Note: the PDK is modified. The flow below ran on ASAP7 with modified .lib files, in which the cells' delays, pin capacitances and power were randomly rescaled. The results are therefore not those of the original ASAP7. The other PDK files (.lef, .gds, wire RC) are unchanged.

[config.mk]
export PLATFORM = asap7
export DESIGN_NAME = morse_receiver
export DESIGN_NICKNAME = d
export VERILOG_FILES = /design/src/rtl/morse_receiver.sv
export SDC_FILE = /design/constraint.sdc
export NUM_CORES = 1
export LEC_CHECK = 0
export ABC_CLOCK_PERIOD_IN_PS = 710
export BUFFER_PORTS_ARGS = -buffer_cell BUFx2_ASAP7_75t_R
export CAP_MARGIN = 20
export CORE_MARGIN = 1.5
export CORE_UTILIZATION = 30
export CORNER = WC
export DETAILED_ROUTE_END_ITERATION = 7
export PLACE_DENSITY = 0.44
export SLEW_MARGIN = 30
export SYNTH_ARGS = -nofsm -noshare
export SYNTH_HDL_FRONTEND = slang
export SYNTH_SLANG_ARGS = --single-unit
export WC_NLDM_LIB_FILES = /design/modified/asap7sc7p5t_AO_RVT_SS_nldm_211120.lib /design/modified/asap7sc7p5t_INVBUF_RVT_SS_nldm_220122.lib /design/modified/asap7sc7p5t_OA_RVT_SS_nldm_211120.lib /design/modified/asap7sc7p5t_SIMPLE_RVT_SS_nldm_211120.lib /design/modified/asap7sc7p5t_SEQ_RVT_SS_nldm_220123.lib
[constraint.sdc]
# times in ps, capacitances in fF
create_clock -name clock -period 710 [get_ports clock]
set_input_delay 35.5 -clock clock [delete_from_list [all_inputs] [get_ports clock]]
set_output_delay 35.5 -clock clock [all_outputs]
set_load 3 [all_outputs]
[src/rtl/morse_receiver.sv]
// Morse frame receiver: samples key_in mid-symbol, captures 13 symbols, decodes against an 8-letter table.
// Latency: valid/error/letter/pattern update TICK/2 + 12*TICK + 1 cycles after the accepted rising edge.
// No backpressure: valid/error are single-cycle pulses; a new frame can start on the first IDLE cycle after DONE.
module morse_receiver #(
    parameter int TICK = 25000000
) (
    input  logic        clock,
    input  logic        resetn,
    input  logic        key_in,
    output logic [2:0]  letter,
    output logic        valid,
    output logic        error,
    output logic        busy,
    output logic [12:0] pattern
);

    localparam int TW = $clog2(TICK);
    localparam logic [TW-1:0] HALF_LOAD = TW'(TICK / 2 - 1);
    localparam logic [TW-1:0] FULL_LOAD = TW'(TICK - 1);

    typedef enum logic [1:0] {
        IDLE,
        CAPTURE,
        DONE
    } state_t;

    state_t        state;
    state_t        state_nxt;
    logic          key_m;
    logic          key_s;
    logic          key_p;
    logic [TW-1:0] timer;
    logic [3:0]    bit_cnt;
    logic [12:0]   sr;
    logic          rise;
    logic          sample;
    logic          hit;
    logic [2:0]    hit_idx;

    // Letter table, MSB = first symbol.
    function automatic logic [12:0] table_entry(input logic [2:0] idx);
        case (idx)
            3'd0:    table_entry = 13'b1010000000000;
            3'd1:    table_entry = 13'b1011101110111;
            3'd2:    table_entry = 13'b1110101110000;
            3'd3:    table_entry = 13'b1011101010000;
            3'd4:    table_entry = 13'b1110111000000;
            3'd5:    table_entry = 13'b1110100000000;
            3'd6:    table_entry = 13'b1110111011100;
            default: table_entry = 13'b1011101110100;
        endcase
    endfunction

    assign rise   = key_s & ~key_p;
    assign sample = (state == CAPTURE) && (timer == '0);
    assign busy   = (state != IDLE);

    // Synchronizer and edge-detect delay; reset high so a line already high at release is not an edge.
    always_ff @(posedge clock or negedge resetn) begin
        if (!resetn) begin
            key_m <= 1'b1;
            key_s <= 1'b1;
            key_p <= 1'b1;
        end else begin
            key_m <= key_in;
            key_s <= key_m;
            key_p <= key_s;
        end
    end

    // State register.
    always_ff @(posedge clock or negedge resetn) begin
        if (!resetn) begin
            state <= IDLE;
        end else begin
            state <= state_nxt;
        end
    end

    // Next-state logic: edges only matter in IDLE; DONE is a single decode cycle.
    always_comb begin
        state_nxt = state;
        case (state)
            IDLE: begin
                if (rise) begin
                    state_nxt = CAPTURE;
                end
            end
            CAPTURE: begin
                if (sample && (bit_cnt == 4'd12)) begin
                    state_nxt = DONE;
                end
            end
            DONE: begin
                state_nxt = IDLE;
            end
            default: begin
                state_nxt = IDLE;
            end
        endcase
    end

    // Symbol timer, bit counter and shift register; first sample lands half a symbol after the edge.
    always_ff @(posedge clock or negedge resetn) begin
        if (!resetn) begin
            timer   <= '0;
            bit_cnt <= '0;
            sr      <= '0;
        end else if ((state == IDLE) && rise) begin
            timer   <= HALF_LOAD;
            bit_cnt <= '0;
        end else if (state == CAPTURE) begin
            if (timer == '0) begin
                sr      <= {sr[11:0], key_s};
                bit_cnt <= bit_cnt + 4'd1;
                timer   <= FULL_LOAD;
            end else begin
                timer <= timer - TW'(1);
            end
        end
    end

    // Table match; entries are distinct so at most one hits.
    always_comb begin
        hit     = 1'b0;
        hit_idx = '0;
        for (int i = 0; i < 8; i++) begin
            if (!hit && (sr == table_entry(3'(i)))) begin
                hit     = 1'b1;
                hit_idx = 3'(i);
            end
        end
    end

    // Registered results: pulses last one cycle, letter holds until the next successful decode.
    always_ff @(posedge clock or negedge resetn) begin
        if (!resetn) begin
            letter  <= '0;
            valid   <= 1'b0;
            error   <= 1'b0;
            pattern <= '0;
        end else begin
            valid <= 1'b0;
            error <= 1'b0;
            if (state == DONE) begin
                pattern <= sr;
                if (hit) begin
                    letter <= hit_idx;
                    valid  <= 1'b1;
                end else begin
                    error <= 1'b1;
                end
            end
        end
    end

endmodule
[asap7_excerpts/config.mk]
# Some lines of asap7/config.mk
# The design's config.mk overrides what is set with ?=.
export DONT_USE_CELLS          = *x1p*_ASAP7* *xp*_ASAP7*
export DONT_USE_CELLS          += SDF* ICG*
export IO_PLACER_H             ?= M4
export IO_PLACER_V             ?= M5
export MIN_ROUTING_LAYER       ?= M2
export MIN_CLK_ROUTING_LAYER   ?= M4
export MAX_ROUTING_LAYER       ?= M7
[asap7_excerpts/tech.lef]
# Some lines of asap7/lef/asap7_tech_1x_201209.lef
LAYER M1
  TYPE ROUTING ;
  DIRECTION VERTICAL ;
  PITCH 0.036 ;
  WIDTH 0.018 ;
END M1
LAYER M2
  TYPE ROUTING ;
  DIRECTION HORIZONTAL ;
  WIDTH 0.018 ;
  PITCH 0.045 0.036 ;
END M2
LAYER M3
  TYPE ROUTING ;
  DIRECTION VERTICAL ;
  PITCH 0.036 ;
  WIDTH 0.018 ;
END M3
LAYER M4
  TYPE ROUTING ;
  DIRECTION HORIZONTAL ;
  PITCH 0.048 ;
  WIDTH 0.024 ;
END M4
LAYER M5
  TYPE ROUTING ;
  DIRECTION VERTICAL ;
  PITCH 0.048 ;
  WIDTH 0.024 ;
END M5
LAYER M6
  TYPE ROUTING ;
  DIRECTION HORIZONTAL ;
  PITCH 0.064 ;
  WIDTH 0.032 ;
END M6
LAYER M7
  TYPE ROUTING ;
  DIRECTION VERTICAL ;
  PITCH 0.064 ;
  WIDTH 0.032 ;
  TYPE ROUTING ;
  DIRECTION VERTICAL ;
END M7
# Some lines of asap7/lef/asap7sc7p5t_28_R_1x_220121a.lef
SITE asap7sc7p5t
  CLASS CORE ;
  SIZE 0.054 BY 0.270 ;
END asap7sc7p5t
[asap7_excerpts/setRC.tcl]
# Some lines of asap7/setRC.tcl
# kohm/um and fF/um, for estimates until the routed wires are extracted.
set_layer_rc -layer M2 -resistance 4.62311E-02 -capacitance 1.84542E-01
set_layer_rc -layer M3 -resistance 3.63251E-02 -capacitance 1.53955E-01
set_layer_rc -layer M4 -resistance 2.03083E-02 -capacitance 1.89434E-01
set_layer_rc -layer M5 -resistance 1.93005E-02 -capacitance 1.71593E-01
set_layer_rc -layer M6 -resistance 1.18619E-02 -capacitance 1.76146E-01
set_layer_rc -layer M7 -resistance 1.25311E-02 -capacitance 1.47030E-01
set_wire_rc -signal -resistance 3.23151E-02 -capacitance 1.73323E-01
set_wire_rc -clock -resistance 5.13971E-02 -capacitance 1.44549E-01
[asap7_excerpts/modified/cells.lib]
/* modified .lib (not the original values) */
/* Excerpt of the modified library that the flow read. It holds, for a selection of cell families,
   the type with the most instances after synthesis (run 1). Some cells of the worst setup path
   after layout (run 1) are included. Some of that path's arcs have their delay table, with only the
   index points near the path's slews and loads. Where several tables fit an arc's edges, the
   slowest sets its delay; tables that set no delay on this path are left out. The other tables are
   samples, cut to their first index points. All files have the units and conditions of the first.
   Everything else is left out. */
/* /design/modified/asap7sc7p5t_AO_RVT_SS_nldm_211120.lib (modified) */
library (asap7sc7p5t_AO_RVT_SS_nldm_211120) {
  delay_model : table_lookup;
  capacitive_load_unit (1,ff);
  leakage_power_unit : "1pW";
  time_unit : "1ps";
  voltage_unit : "1V";
  nom_voltage : 0.63;
  lu_table_template (delay_template_7x7_x1) {
    variable_1 : input_net_transition;
    variable_2 : total_output_net_capacitance;
  }
  cell (AO21x1_ASAP7_75t_R) {
    area : 0.08748;
    leakage_power () {
      value : 957.342;
    }
    pin (Y) {
      direction : output;
      function : "(A1 * A2) + (B)";
      max_capacitance : 46.08;
      timing () {
        related_pin : "A1";
        timing_sense : positive_unate;
        timing_type : combinational;
        cell_rise (delay_template_7x7_x1) {
          index_1 ("5, 10");
          index_2 ("0.72, 1.44, 2.88");
          values ( \
            "20.6055, 24.9903, 33.0686", \
            "21.66, 26.0473, 34.1245" \
          );
        }
      }
    }
    pin (A1) {
      direction : input;
      capacitance : 0.391025;
    }
    pin (A2) {
      direction : input;
      capacitance : 0.401472;
    }
    pin (B) {
      direction : input;
      capacitance : 0.402147;
    }
  }
}
/* /design/modified/asap7sc7p5t_INVBUF_RVT_SS_nldm_220122.lib (modified) */
library (asap7sc7p5t_INVBUF_RVT_SS_nldm_211120) {
  lu_table_template (delay_template_7x7_x1) {
    variable_1 : input_net_transition;
    variable_2 : total_output_net_capacitance;
  }
  power_lut_template (power_template_7x7_x1) {
    variable_1 : input_transition_time;
    variable_2 : total_output_net_capacitance;
  }
  cell (BUFx2_ASAP7_75t_R) {
    area : 0.0729;
    leakage_power () {
      value : 999.527;
    }
    pin (Y) {
      direction : output;
      function : "A";
      max_capacitance : 92.16;
      timing () {
        related_pin : "A";
        timing_sense : positive_unate;
        timing_type : combinational;
        cell_rise (delay_template_7x7_x1) {
          index_1 ("5, 10");
          index_2 ("1.44, 2.88");
          values ( \
            "22.4545, 27.3284", \
            "24.1999, 29.0956" \
          );
        }
      }
    }
    pin (A) {
      direction : input;
      capacitance : 0.51663;
    }
  }
  cell (INVx1_ASAP7_75t_R) {
    area : 0.04374;
    leakage_power () {
      value : 452.581;
    }
    pin (Y) {
      direction : output;
      function : "!A";
      max_capacitance : 46.08;
      timing () {
        related_pin : "A";
        timing_sense : negative_unate;
        timing_type : combinational;
        cell_rise (delay_template_7x7_x1) {
          index_1 ("5, 10, 20");
          index_2 ("0.72, 1.44");
          values ( \
            "7.2533, 10.675", \
            "8.54502, 11.9903", \
            "11.1033, 14.621" \
          );
        }
      }
      internal_power () {
        related_pin : "A";
        rise_power (power_template_7x7_x1) {
          index_1 ("5, 10");
          index_2 ("0.72, 1.44");
          values ( \
            "0.0949196, 0.0963849", \
            "0.0922062, 0.0942948" \
          );
        }
      }
    }
    pin (A) {
      direction : input;
      capacitance : 0.54404;
    }
  }
}
/* /design/modified/asap7sc7p5t_OA_RVT_SS_nldm_211120.lib (modified) */
library (asap7sc7p5t_OA_RVT_SS_nldm_211120) {
  lu_table_template (delay_template_7x7_x1) {
    variable_1 : input_net_transition;
    variable_2 : total_output_net_capacitance;
  }
  power_lut_template (power_template_7x7_x1) {
    variable_1 : input_transition_time;
    variable_2 : total_output_net_capacitance;
  }
  cell (OA21x2_ASAP7_75t_R) {
    area : 0.10206;
    leakage_power () {
      value : 923.402;
    }
    pin (Y) {
      direction : output;
      function : "(A1 * B) + (A2 * B)";
      max_capacitance : 92.16;
      timing () {
        related_pin : "A1";
        timing_sense : positive_unate;
        timing_type : combinational;
        cell_rise (delay_template_7x7_x1) {
          index_1 ("5, 10");
          index_2 ("1.44, 2.88, 5.76");
          values ( \
            "25.6677, 30.5996, 39.2076", \
            "26.9691, 31.9078, 40.5186" \
          );
        }
      }
      internal_power () {
        related_pin : "B";
        when : "(!A1 * A2)";
        rise_power (power_template_7x7_x1) {
          index_1 ("5, 10, 20");
          index_2 ("1.44, 2.88, 5.76");
          values ( \
            "0.132148, 0.137953, 0.143362", \
            "0.130299, 0.1359, 0.141401", \
            "0.127176, 0.132248, 0.137742" \
          );
        }
      }
    }
    pin (A1) {
      direction : input;
      capacitance : 0.584826;
    }
    pin (A2) {
      direction : input;
      capacitance : 0.618933;
    }
    pin (B) {
      direction : input;
      capacitance : 0.606033;
    }
  }
}
/* /design/modified/asap7sc7p5t_SIMPLE_RVT_SS_nldm_211120.lib (modified) */
library (asap7sc7p5t_SIMPLE_RVT_SS_nldm_211120) {
  lu_table_template (delay_template_7x7_x1) {
    variable_1 : input_net_transition;
    variable_2 : total_output_net_capacitance;
  }
  cell (AND3x1_ASAP7_75t_R) {
    area : 0.08748;
    leakage_power () {
      value : 723.744;
    }
    pin (Y) {
      direction : output;
      function : "(A * B * C)";
      max_capacitance : 46.08;
    }
    pin (A) {
      direction : input;
      capacitance : 0.482828;
    }
    pin (B) {
      direction : input;
      capacitance : 0.449797;
    }
    pin (C) {
      direction : input;
      capacitance : 0.449102;
    }
  }
  cell (AND4x1_ASAP7_75t_R) {
    area : 0.10206;
    pin (Y) {
      direction : output;
      function : "(A * B * C * D)";
      max_capacitance : 46.08;
      timing () {
        related_pin : "D";
        timing_sense : positive_unate;
        timing_type : combinational;
        cell_rise (delay_template_7x7_x1) {
          index_1 ("20, 40, 80");
          index_2 ("1.44, 2.88, 5.76");
          values ( \
            "39.1804, 47.3086, 61.7893", \
            "41.6435, 49.7471, 64.2298", \
            "45.8022, 54.0552, 68.6183" \
          );
        }
      }
    }
    pin (A) {
      direction : input;
      capacitance : 0.486694;
    }
    pin (B) {
      direction : input;
      capacitance : 0.449628;
    }
    pin (C) {
      direction : input;
      capacitance : 0.446432;
    }
    pin (D) {
      direction : input;
      capacitance : 0.463303;
    }
  }
  cell (NAND2x1_ASAP7_75t_R) {
    area : 0.08748;
    leakage_power () {
      value : 560.945;
    }
    pin (Y) {
      direction : output;
      function : "(!A) + (!B)";
      max_capacitance : 46.08;
      timing () {
        related_pin : "B";
        timing_sense : negative_unate;
        timing_type : combinational;
        cell_fall (delay_template_7x7_x1) {
          index_1 ("160, 320");
          index_2 ("0.72, 1.44");
          values ( \
            "24.117, 32.327", \
            "29.4525, 40.6456" \
          );
        }
      }
    }
    pin (A) {
      direction : input;
      capacitance : 0.804662;
    }
    pin (B) {
      direction : input;
      capacitance : 0.804266;
    }
  }
  cell (NOR2x1_ASAP7_75t_R) {
    area : 0.08748;
    leakage_power () {
      value : 743.892;
    }
    pin (Y) {
      direction : output;
      function : "(!A * !B)";
      max_capacitance : 46.08;
      timing () {
        related_pin : "A";
        timing_sense : negative_unate;
        timing_type : combinational;
        cell_rise (delay_template_7x7_x1) {
          index_1 ("5, 10, 20");
          index_2 ("0.72, 1.44, 2.88");
          values ( \
            "11.5741, 15.4337, 23.0686", \
            "12.9287, 16.817, 24.4833", \
            "15.2738, 19.1911, 26.904" \
          );
        }
      }
    }
    pin (A) {
      direction : input;
      capacitance : 0.68635;
    }
    pin (B) {
      direction : input;
      capacitance : 0.697627;
    }
  }
  cell (OR3x1_ASAP7_75t_R) {
    area : 0.08748;
    leakage_power () {
      value : 624.905;
    }
    pin (Y) {
      direction : output;
      function : "(A) + (B) + (C)";
      max_capacitance : 46.08;
      timing () {
        related_pin : "C";
        timing_sense : positive_unate;
        timing_type : combinational;
        cell_fall (delay_template_7x7_x1) {
          index_1 ("20, 40");
          index_2 ("5.76, 11.52, 23.04");
          values ( \
            "67.9248, 93.4091, 143.185", \
            "71.1932, 96.6522, 146.41" \
          );
        }
      }
    }
    pin (A) {
      direction : input;
      capacitance : 0.483278;
    }
    pin (B) {
      direction : input;
      capacitance : 0.449595;
    }
    pin (C) {
      direction : input;
      capacitance : 0.450053;
    }
  }
  cell (TIEHIx1_ASAP7_75t_R) {
    area : 0.04374;
    leakage_power () {
      value : 0.473978;
    }
    pin (H) {
      direction : output;
      function : "1";
    }
  }
  cell (XNOR2x2_ASAP7_75t_R) {
    area : 0.16038;
    leakage_power () {
      value : 1410.38;
    }
    pin (Y) {
      direction : output;
      function : "(A * B) + (!A * !B)";
      max_capacitance : 92.16;
      timing () {
        related_pin : "B";
        timing_sense : positive_unate;
        timing_type : combinational;
        when : "A";
        cell_rise (delay_template_7x7_x1) {
          index_1 ("20, 40, 80");
          index_2 ("1.44, 2.88, 5.76");
          values ( \
            "28.8392, 33.4683, 41.4806", \
            "34.2149, 38.8158, 46.8305", \
            "42.8062, 47.512, 55.5923" \
          );
        }
      }
    }
    pin (A) {
      direction : input;
      capacitance : 0.983388;
    }
    pin (B) {
      direction : input;
      capacitance : 0.936082;
    }
  }
}
/* /design/modified/asap7sc7p5t_SEQ_RVT_SS_nldm_220123.lib (modified) */
library (asap7sc7p5t_SEQ_RVT_SS_nldm_220123) {
  lu_table_template (delay_template_7x7) {
    variable_1 : input_net_transition;
    variable_2 : total_output_net_capacitance;
  }
  power_lut_template (passive_power_template_7x1) {
    variable_1 : input_transition_time;
  }
  cell (DFFASRHQNx1_ASAP7_75t_R) {
    area : 0.37908;
    leakage_power () {
      value : 1761.93;
    }
    pin (QN) {
      direction : output;
      function : "IQN";
      max_capacitance : 46.08;
      timing () {
        related_pin : "CLK";
        timing_sense : non_unate;
        timing_type : rising_edge;
        cell_rise (delay_template_7x7) {
          index_1 ("10, 20, 40");
          index_2 ("2.88, 5.76, 11.52");
          values ( \
            "103.821, 127.251, 167.986", \
            "107.735, 131.165, 171.897", \
            "115, 138.438, 179.235" \
          );
        }
      }
    }
    pin (CLK) {
      direction : input;
      capacitance : 0.47304;
      internal_power () {
        when : "(!D * !RESETN * !SETN * !QN)";
        rise_power (passive_power_template_7x1) {
          index_1 ("5, 10");
          values ( \
            "0.275948, 0.273905" \
          );
        }
      }
    }
    pin (D) {
      direction : input;
      capacitance : 0.575314;
    }
    pin (RESETN) {
      direction : input;
      capacitance : 0.767387;
    }
    pin (SETN) {
      direction : input;
      capacitance : 1.11879;
    }
    ff (IQN,IQNN) {
      clear : "!SETN";
      clocked_on : "CLK";
      next_state : "!D";
      preset : "!RESETN";
    }
  }
}
# results with the modified .lib
-- Word level (Yosys, flattened, before mapping)
Cells that the tools add are included.
- register bits: 65
- $add $sub $neg: 2
- equality and inequality tests: 13
- mux-type cells: 28
- bitwise gates (word level): 3
- reductions and logical operators: 26
- operators with widths (kind ; number):
    $eq 13x13->1 const B ; 8
    $mux 25 ; 3
    $logic_not 25->1 ; 1
    $sub 25x1->25 const B ; 1
    $mux 1 ; 13
    $mux 3 ; 4
    $mux 4 ; 3
    $logic_and 1x1->1 ; 10
    $mux 2 ; 4
    $logic_not 1->1 ; 7
    $reduce_and 2->1 ; 3
    $reduce_bool 2->1 ; 3
    $add 4x1->4 const B ; 1
    $eq 4x4->1 const B ; 1
    $ne 2x2->1 const B ; 2
    $pmux 2 s2 ; 1
    $reduce_and 3->1 ; 1
    $eq 2x1->1 const B ; 1
    $eq 2x2->1 const B ; 1
    $logic_not 2->1 ; 1
    $not 1->1 ; 2
    $and 1x1->1 ; 1

-- Longest topological paths before layout
Gate-level depths: netlist (run 1).
- depth in word-level cells: 25
- gate-level depth with buffers: 8
- gate-level depth less buffers: 6

-- Worst setup path after synthesis (run 1)
Ideal clock, no wire load.
- kind: reg2reg
- start: register timer[0]
- end: register sr[6]
- library setup time: 35.2 ps
- data arrival time: 346.3 ps
- required time: 674.8 ps
- slack: 328.5 ps
- stages on the path, launching flop included: 8
- path buffers: 2
- cells stage by stage: DFFASRHQNx1 > AND5x2 > AND4x1 > AND3x1 > BUFx6f > AND3x1 > BUFx3 > OA21x2
- longest elaborated chain between the ends: 2
- ends and longest elaborated chain (what ; RTL line ; text):
    start, declared ; 32 ; logic [TW-1:0] timer;
    start signal, assigned ; 118 ; timer <= timer - TW'(1);
    $logic_not 25->1 ; 113 ; if (timer == '0) begin
    $reduce_and 3->1 (no source line) ; - ;
    end signal, assigned ; 114 ; sr <= {sr[11:0], key_s};
    end, declared ; 34 ; logic [12:0] sr;
Every way passes these cells.
A chain may end at the register's enable or synchronous reset.

-- Final worst setup path (run 1)
- start: register state[1]
- end: register timer[7]
- longest elaborated chain between the ends: 3
- elaborated cells on any way between the ends: 5
- classes of those cells: 1 x eq/ne; 1 x mux; 3 x reduce/logical
- ends and longest elaborated chain (what ; RTL line ; text):
    start, declared ; 27 ; state_t state;
    start signal, assigned ; 76 ; state <= state_nxt;
    $logic_not 2->1 ; 109 ; end else if ((state == IDLE) && rise) begin
    $logic_and 1x1->1 ; 109 ;
    $mux 25 / $reduce_bool 2->1 (equally long branches) ; - ;
Parallel ways exist; a longest one is shown, timed or not.

-- Use of the excerpt's cells after synthesis (run 1)
- cells by type (cell type ; number ; total area (µm²)):
    DFFASRHQNx1 ; 65 ; 24.640
    INVx1 ; 52 ; 2.274
    OA21x2 ; 37 ; 3.776
    AND3x1 ; 26 ; 2.274
    NAND2x1 ; 23 ; 2.012
    OR3x1 ; 23 ; 2.012
    AND4x1 ; 16 ; 1.633
    BUFx2 ; 14 ; 1.021
    AO21x1 ; 11 ; 0.962
    NOR2x1 ; 9 ; 0.787
    XNOR2x2 ; 4 ; 0.642
    TIEHIx1 ; 1 ; 0.044
    types not in the excerpt (20) ; 58 ; 7.480
    total ; 339 ; 49.557

-- Worst setup path after layout (run 1), arc by arc
Loads are pin plus wire capacitance. Wire resistance can move a delay away from a plain table lookup.
- kind: reg2reg
- clock arrival at the launching flip-flop: 83.7 ps
- arc by arc (cell type ; pins ; edges ; input wire delay (ps) ; input transition (ps) ; output load (fF) ; cell delay (ps)):
    DFFASRHQNx1 ; CLK to QN ; rise to rise ; 0.0 ; 29.3 ; 10.67 ; 168.2
    NAND2x1 ; B to Y ; rise to fall ; 1.3 ; 184.6 ; 1.10 ; 29.5
    OR3x1 ; C to Y ; fall to fall ; 0.1 ; 39.1 ; 11.20 ; 93.6
    NAND2x1 ; B to Y ; fall to rise ; 1.6 ; 114.4 ; 3.22 ; 53.9
    AND4x1 ; D to Y ; rise to rise ; 0.2 ; 64.3 ; 1.76 ; 45.9
    XNOR2x2 ; B to Y ; rise to rise ; 0.1 ; 28.7 ; 0.61 ; 28.5
    AND3x1 ; C to Y ; rise to rise ; 0.0 ; 11.4 ; 0.71 ; 26.3
- data arrival time: 533.0 ps
- required time: 765.4 ps
- slack: 232.4 ps

# results with the modified .lib
==> results of run 1 <==
-- critical path, stage by stage (launching register included) --
cell,delay (ps)
DFFASRHQNx1,168
NAND2x1,29
OR3x1,94
NAND2x1,54
AND4x1,46
XNOR2x2,29
AND3x1,26
-- routing by layer --
metal | part of all wire, % | routed length (um)
M7 | 0 | 0
M6 | 0 | 0
M5 | 2.1 | 20
M4 | 5.3 | 51
M3 | 52 | 503
M2 | 40 | 385
-- path summary, 6_finish.rpt --
check                      slack [ps]  cells after the start      from          to
max                               232                      6  state[1]    timer[7]
min                                18                      4    key_in       key_m
max reg2reg                       232                      6  state[1]    timer[7]
min reg2reg                        66                      1     key_m       key_s
max in group asynchronous         536                      7    resetn  bit_cnt[1]
min in group asynchronous          21                      5    resetn       key_s
-- flip-flops by register name, indices dropped and copies added (netlist names) --
signal   cells
key_s        1
state        2
sr          13
key_m        1
pattern     13
error        1
timer       25
bit_cnt      4
letter       3
key_p        1
valid        1
-- power by group --
| part | leakage [nW] | switching, mW | total, mW | internal (mW) |
|---|---|---|---|---|
| Sequential | 60.4 | 0.00801 | 0.0970 | 0.0889 |
| Clock | 15.7 | 0.0314 | 0.0720 | 0.0406 |
| Combinational | 214 | 0.0175 | 0.0386 | 0.0209 |
-- logic make-up after synthesis --
| logic type | count (synthesis) |
|---|---|
| other | 1 |
| xor gates and xnor gates | 6 |
| buffers and inverters | 70 |
| and+or+nand+nor | 131 |
| AOI/OAI and AO/OA | 66 |
| DFF | 65 |
-- layout make-up --
class | instances | area [um^2]
Fill cell | 806 | 104.5
Sequential cell | 65 | 24.64
Multi-Input combinational cell | 203 | 21.17
Tie cell | 65 | 2.843
Tap cell | 94 | 2.741
Timing Repair Buffer | 31 | 2.595
Inverter | 52 | 2.274
Clock buffer | 11 | 1.429
Clock inverter | 3 | 0.2187
-- cell usage after synthesis, types with 3 or more instances --
master / number
AO21x1: 11
OA211x2: 4
DFFASRHQNx1: 65
OR3x1: 23
NAND2x1: 23
OR2x2: 9
XNOR2x2: 4
NOR2x1: 9
INVx1: 52
NOR3x1: 4
AND3x1: 26
AND4x1: 16
BUFx2: 14
OA21x2: 37
AND5x1: 6
BUFx3: 3
AOI21x1: 4
AND2x2: 8
-- metrics by stage --
step | setup WS, ps | cell area, um^2
after global routing | 216.3 | 57.91
after floorplan | 328.5 | 52.36
final | 232.4 | 57.91
after detailed placement | 234.3 | 55.29
after global placement | 247.1 | 55.29
after CTS | 231.9 | 57.23
==> results.cfg, run 1 <==
[status]
outcome = complete, no violations

[worst_setup_path]
end_kind = register
arrival_ps = 533
cp-start-kind = register
crit_type = register to register
path_max_fanout = 17
cp.required_ps = 765

[synthesis]
synth-async-reset-ratio_pct = 100.0
yosysWarnings = 1
syn-cell-area_um2 = 49.56
synth_fa_ha_area_share_pct = 0
ys_seq_area_share_pct = 49.72
synth_comb_area_leader = simple AND/OR/NAND/NOR gates
syn_inst = 339
synth_largest_area_cell = DFFASRHQNx1
synth_compound_area_share_pct = 14.62
synth.area.top_cells = DFFASRHQNx1 (50%), OA21x2 (7.6%), AND3x1 (4.6%), INVx1 (4.6%), NAND2x1 (4.1%)
yosysUniqueCellTypes = 32
synth_xor_area_share_pct = 1.971
synth_flop_cell = DFFASRHQNx1
synth_top_cell_area_share_pct = 49.72
synth-simple-area-share_pct = 26.13
syn-mean-instance-area_um2 = 0.1462
ys_ff_latch = 65

[sta]
tightest_slew_ps = 186.2
skew_ps = 4.984
fin_tns_setup_ps = 0
hold_viol_final = 0
finalCritPeriodShare_pct = 67.27
holdWs_ps = 17.78
slew_headroom_pct = 41.80
max_freq_mhz = 2094
period_needed_ps = 477.6
rsz0062_at_grt = false
slew_viol_final = 0
setup_viol = 0

[route]
drc = 0
drt-total-wl_um = 959
wire_per_inst_um = 1.830
first_pass_iters = 4
drt_iter0_drc = 73
vias = 3247
drtAntennaViolNets = 0
vias_per_cell = 6.197

[global_routing]
grt_pass1_wl_mm = 1.562
grt-ovfl-total = 0
grt_pass1_vias = 3094
use_m4_pct = 1.759
busiest_layer = M2
grt.total_usage_pct = 5.022
m3_usage_pct = 10.46
grt_max_degree = 46
use_m2_pct = 10.55

[finish]
area_growth_pct = 16.86
num_antenna_cells = 0
drive_above_1_share_pct = 26.51
final_cells = 524
finalNetCount = 430
post-route-util_pct = 35.66
final_cell_mix = DFFASRHQNx1 (65), TIEHIx1 (65), INVx1 (52), OA21x2 (37), BUFx2 (29)

[placed_design]
place_congestion = 0.5169
io_buffers = 21
dpl.hpwl_um = 671.8
dp.cells = 501

[run]
cap_violations = 0

[power]
p_leak_nw = 290.5
cellPowerDensity_nw_per_um2 = 3585
total_power_mw = 0.2076
vdd_drop_max_v = 0.001866

[clocking]
cts_made_buffers = 9
clk_latency_ps = 84
cts_setup_buffers = 0
cts_num_sinks = 65
cts-root-buf = BUFx4
cts_max_level = 3
cts.clk_slew.worst_paths_ps = 29
clockBufferDepth = 2
cts_tree = built
cts_resized = 0
hold_buffers = 4

[worst_hold_path]
hold_path.class = primary input to register

[floorplanning]
ioPinCount = 22
start_util_pct = 30.51
coreArea_um2 = 162.4
design.die.area_um2 = 251.3
rows = 47
fp.dieH_um = 15.85
dieWidth_um = 15.85
(Power assumes the default switching activity.)
==> inputs of run 2 (changes only) <==
ABC_CLOCK_PERIOD_IN_PS = 453   (was 710)
clock period = 453 ps   (was 710 ps; I/O delays follow)
# results with the modified .lib
==> results.cfg, run 2 (synthesis results as in run 1) <==
[worst_setup_path]
crit_type = register to register
path_cells = AND5x2 > AND4x1 > AND3x1 > AND3x1 > OA21x2
cp.required_ps = 506
end_kind = register
cpMostUsedCell = AND3x1
critPathSlowestCell = DFFASRHQNx1
critPathBufInv = 0
path_max_fanout = 10
rrSetupSlack_ps = 28
crit_family = simple AND/OR/NAND/NOR gates
arrival_ps = 479
critPathMaxStageDelay_ps = 113
cp-start-kind = register
worstReg2RegEnd = sr[6]
r2r-start = timer[0]
reg2reg_depth = 5

[route]
first_pass_iters = 2
vias_per_cell = 6.161
drtAntennaViolNets = 0
wire_per_inst_um = 1.822
vias = 3321
drt-total-wl_um = 982
drt_iter0_drc = 49
drc = 0

[global_routing]
grt_pass1_wl_mm = 1.570
grt_max_degree = 36
grt.total_usage_pct = 5.067
grt-ovfl-total = 0
grt_pass1_vias = 3137

[power]
total_power_mw = 0.3142
vdd_drop_max_v = 0.001442
cellPowerDensity_nw_per_um2 = 5380
p_leak_nw = 294.4

[finish]
post-route-util_pct = 35.96
finalNetCount = 443
final_cell_mix = DFFASRHQNx1 (65), TIEHIx1 (65), INVx1 (52), BUFx2 (44), OA21x2 (37)
largest-register = timer
largest_reg_flops = 25
area_growth_pct = 17.86
top_regs = timer x25, pattern x13, sr x13
n_fill_cell = 848
drive_above_1_share_pct = 28.99
final_area_um2 = 58.41
num_antenna_cells = 0

[placed_design]
io_buffers = 21
place_congestion = 0.5208
placed_area_um2 = 56.25
dpl.hpwl_um = 684.8
pre_cts_ws_ps = 35.15

[floorplanning]
ioPinCount = 22
dieWidth_um = 15.85
start_util_pct = 30.51
fp.dieH_um = 15.85
design.die.area_um2 = 251.3
coreArea_um2 = 162.4
rows = 47

[sta]
setup_slack_ps = 27.87
period_needed_ps = 425.1
tightest_slew_ps = 165.9
rsz0062_at_grt = false
skew_ps = 5.384
slew_viol_final = 0
hold_viol_final = 0
finalCritPeriodShare_pct = 93.85
setup_viol = 0
max_freq_mhz = 2352
fin_tns_setup_ps = 0
slew_headroom_pct = 48.15

[status]
outcome = complete, no violations

[clocking]
hold_buffers = 8
clk_latency_ps = 84
clockBufferDepth = 2
cts_num_sinks = 65
cts_setup_buffers = 0
cts.clk_slew.worst_paths_ps = 31
cts_made_buffers = 9
cts_tree = built
cts-root-buf = BUFx4
cts_max_level = 3
cts_resized = 0

[run]
cap_violations = 0

[worst_hold_path]
hold_path.class = primary input to async pin
run 2: cell type report:
type / instances / area [um^2] / area share [%]
flip-flops and latches: 65 / 24.64 / 42.19
clock inverters: 3 / 0.2333 / 0.3994
repair buffers: 44 / 3.251 / 5.567
tie cells: 65 / 2.843 / 4.868
multi-input cells: 203 / 21.17 / 36.25
inverters: 52 / 2.274 / 3.894
clock buffers: 13 / 1.254 / 2.147
well taps: 94 / 2.741 / 4.693
run 2: report_power, final:
group	switching [mW]	total, mW	internal [mW]
Clock	0.0509	0.100	0.0496
Sequential	0.0116	0.151	0.139
Combinational	0.0291	0.0628	0.0335
run 2: worst reg2reg max path: cells and delay by family (launching register included):
family	cells	stage delay, ps
AOI/OAI and AO/OA	1	45
DFF	1	113
and+or+nand+nor	4	238
run 2: metal layers:
metal,GRT usage [%],vias up,share of wire [%],wire length [um]
M7,0,-,0,0
M6,0,0,0,0
M5,1.855,0,2.1,21
M4,1.331,22,4.1,40
M3,10.44,85,51,502
M2,11.02,1932,42,417
M1,-,1282,-,-
run 2: worst max-delay path by stage:
stage / start / end / slack (ps) / cells past startpoint
4_1_cts: timer[0] / sr[6] / 29 / 5
2_1_floorplan: timer[0] / sr[6] / 71 / 7
3_3_place_gp: timer[0] / sr[6] / 41 / 5
3_5_place_dp: timer[0] / sr[6] / 35 / 5
6_report: timer[0] / sr[6] / 28 / 5
5_1_grt: timer[0] / sr[0] / 16 / 5
run 2: stage by stage:
stage / std cells / hold WS, ps
after global routing: 539 / 8.981
after detailed placement: 514 / 26.91
final: 539 / 12.01
after CTS: 538 / 0.3850
after global placement: 514 / 26.84
after floorplan: 403 / -22.33
==> inputs of run 3 (changes only) <==
BUFFER_PORTS_ARGS = not set   (was -buffer_cell BUFx2_ASAP7_75t_R)
DONT_BUFFER_PORTS = 1   (was not set)
PLACE_DENSITY = 0.43   (was 0.44)
# results with the modified .lib
==> results.cfg, run 3 (synthesis results as in run 1) <==
[route]
wire_per_inst_um = 1.857
first_pass_iters = 2
vias = 3199
drt_iter0_drc = 75
drt-total-wl_um = 962
vias_per_cell = 6.176
drc = 0
drtAntennaViolNets = 0

[clocking]
cts_setup_buffers = 0
clockBufferDepth = 2
cts_tree = built
cts_num_sinks = 65
cts_max_level = 3
clk_latency_ps = 85
cts_made_buffers = 9
cts.clk_slew.worst_paths_ps = 32
cts-root-buf = BUFx4

[worst_setup_path]
cpMostUsedCell = AND3x1
cp.required_ps = 508
r2r-start = timer[0]
worstReg2RegEnd = sr[7]
path_max_fanout = 10
critPathMaxStageDelay_ps = 113
crit_type = register to register
cp-start-kind = register
arrival_ps = 479
critPathSlowestCell = DFFASRHQNx1
crit_family = simple AND/OR/NAND/NOR gates
path_cells = AND5x2 > AND4x1 > AND3x1 > AND3x1 > OA21x2
reg2reg_depth = 5
critPathBufInv = 0
end_kind = register
rrSetupSlack_ps = 30

[finish]
register_area_um2 = 24.64
post-route-util_pct = 35.61
top_regs = timer x25, pattern x13, sr x13
finalNetCount = 422
largest-register = timer
multi_input_area_um2 = 21.17
largest_reg_flops = 25
n_fill_cell = 821
num_antenna_cells = 0
drive_above_1_share_pct = 25.47
final_cell_mix = DFFASRHQNx1 (65), TIEHIx1 (65), INVx1 (52), OA21x2 (37), AND3x1 (26)
area_growth_pct = 16.71

[sta]
max_freq_mhz = 2362
skew_ps = 5.623
slew_viol_final = 0
rsz0062_at_grt = false
setup_viol = 0
holdWs_ps = 18.37
period_needed_ps = 423.5
fin_tns_setup_ps = 0
finalCritPeriodShare_pct = 93.48
slew_headroom_pct = 56.88
hold_viol_final = 0
tightest_slew_ps = 138.0

[floorplanning]
start_util_pct = 30.51
dieWidth_um = 15.85
rows = 47
design.die.area_um2 = 251.3
ioPinCount = 22
coreArea_um2 = 162.4
fp.dieH_um = 15.85

[power]
cellPowerDensity_nw_per_um2 = 6237
vdd_drop_max_v = 0.002639
p_leak_nw = 283.4

[global_routing]
grt.total_usage_pct = 4.945
busiest_layer = M3
grt_max_degree = 66
m3_usage_pct = 10.42
grt_pass1_wl_mm = 1.530
grt-ovfl-total = 0
grt_pass1_vias = 3003
use_m4_pct = 1.933
use_m2_pct = 10.32

[status]
outcome = complete, no violations

[worst_hold_path]
hold_path.class = primary input to async pin

[placed_design]
io_buffers = 0
place_congestion = 0.4998
dpl.hpwl_um = 655.2

[run]
cap_violations = 0
-- run 3: cell types whose count changed in the layout (fill, tap and decap cells not counted) --
| cell | delta |
|---|---|
| BUFx3 | -2 |
| INVx3 | -2 |
| BUFx24 | +2 |
| BUFx8 | +2 |
| BUFx2 | -23 |
| BUFx4f | +1 |
| INVx4 | +1 |
-- run 3: worst max-delay path by stage --
stage | from | end | slack [ps] | cells after the start
2_1_floorplan | timer[0] | sr[6] | 71 | 7
5_1_grt | timer[0] | sr[7] | 16 | 5
3_5_place_dp | timer[0] | sr[7] | 33 | 5
3_3_place_gp | timer[0] | sr[6] | 42 | 5
6_report | timer[0] | sr[7] | 30 | 5
4_1_cts | timer[0] | sr[7] | 30 | 5
-- run 3: area by class of cell --
class	count	share of cell area [%]
clock buffers	14	3.630
well taps	94	4.739
inverters	52	3.932
multi-input cells	203	36.60
repair buffers	23	3.277
flip-flops and latches	65	42.60
tie cells	65	4.916
clock inverters	2	0.3025
-- run 3: power by group --
part / switching, mW / internal (mW)
clock: 0.0525 / 0.0941
sequential: 0.0117 / 0.139
combinational: 0.0291 / 0.0338
-- run 3: tightest hold or removal path, cell delays in order --
cell   delay, ps
BUFx2         17
BUFx2         22
BUFx8         27
BUFx8         65
-- run 3: per-stage QoR --
stage,std cells,total power [mW],area [um^2],setup slack (ps)
CTS,518,0.3640,57.84,30.04
global route,518,0.3723,57.84,15.62
finish,518,0.3607,57.84,29.55
global placement,493,0.2119,54.70,41.76
detailed placement,493,0.2125,54.70,33.13
floorplan,403,0.2082,52.36,71.49
-- run 3: layer usage --
metal | routed length (um) | part of all wire, %
M6 | 0 | 0
M4 | 55 | 5.7
M2 | 393 | 41
M3 | 493 | 51
M7 | 0 | 0
M5 | 20 | 2.1
-- run 3: what timing repair did --
item | CTS | global route
endpoints found under the hold margin | 66 | 0
hold buffers | 9 | 0
endpoints found under the setup margin | 0 | 0
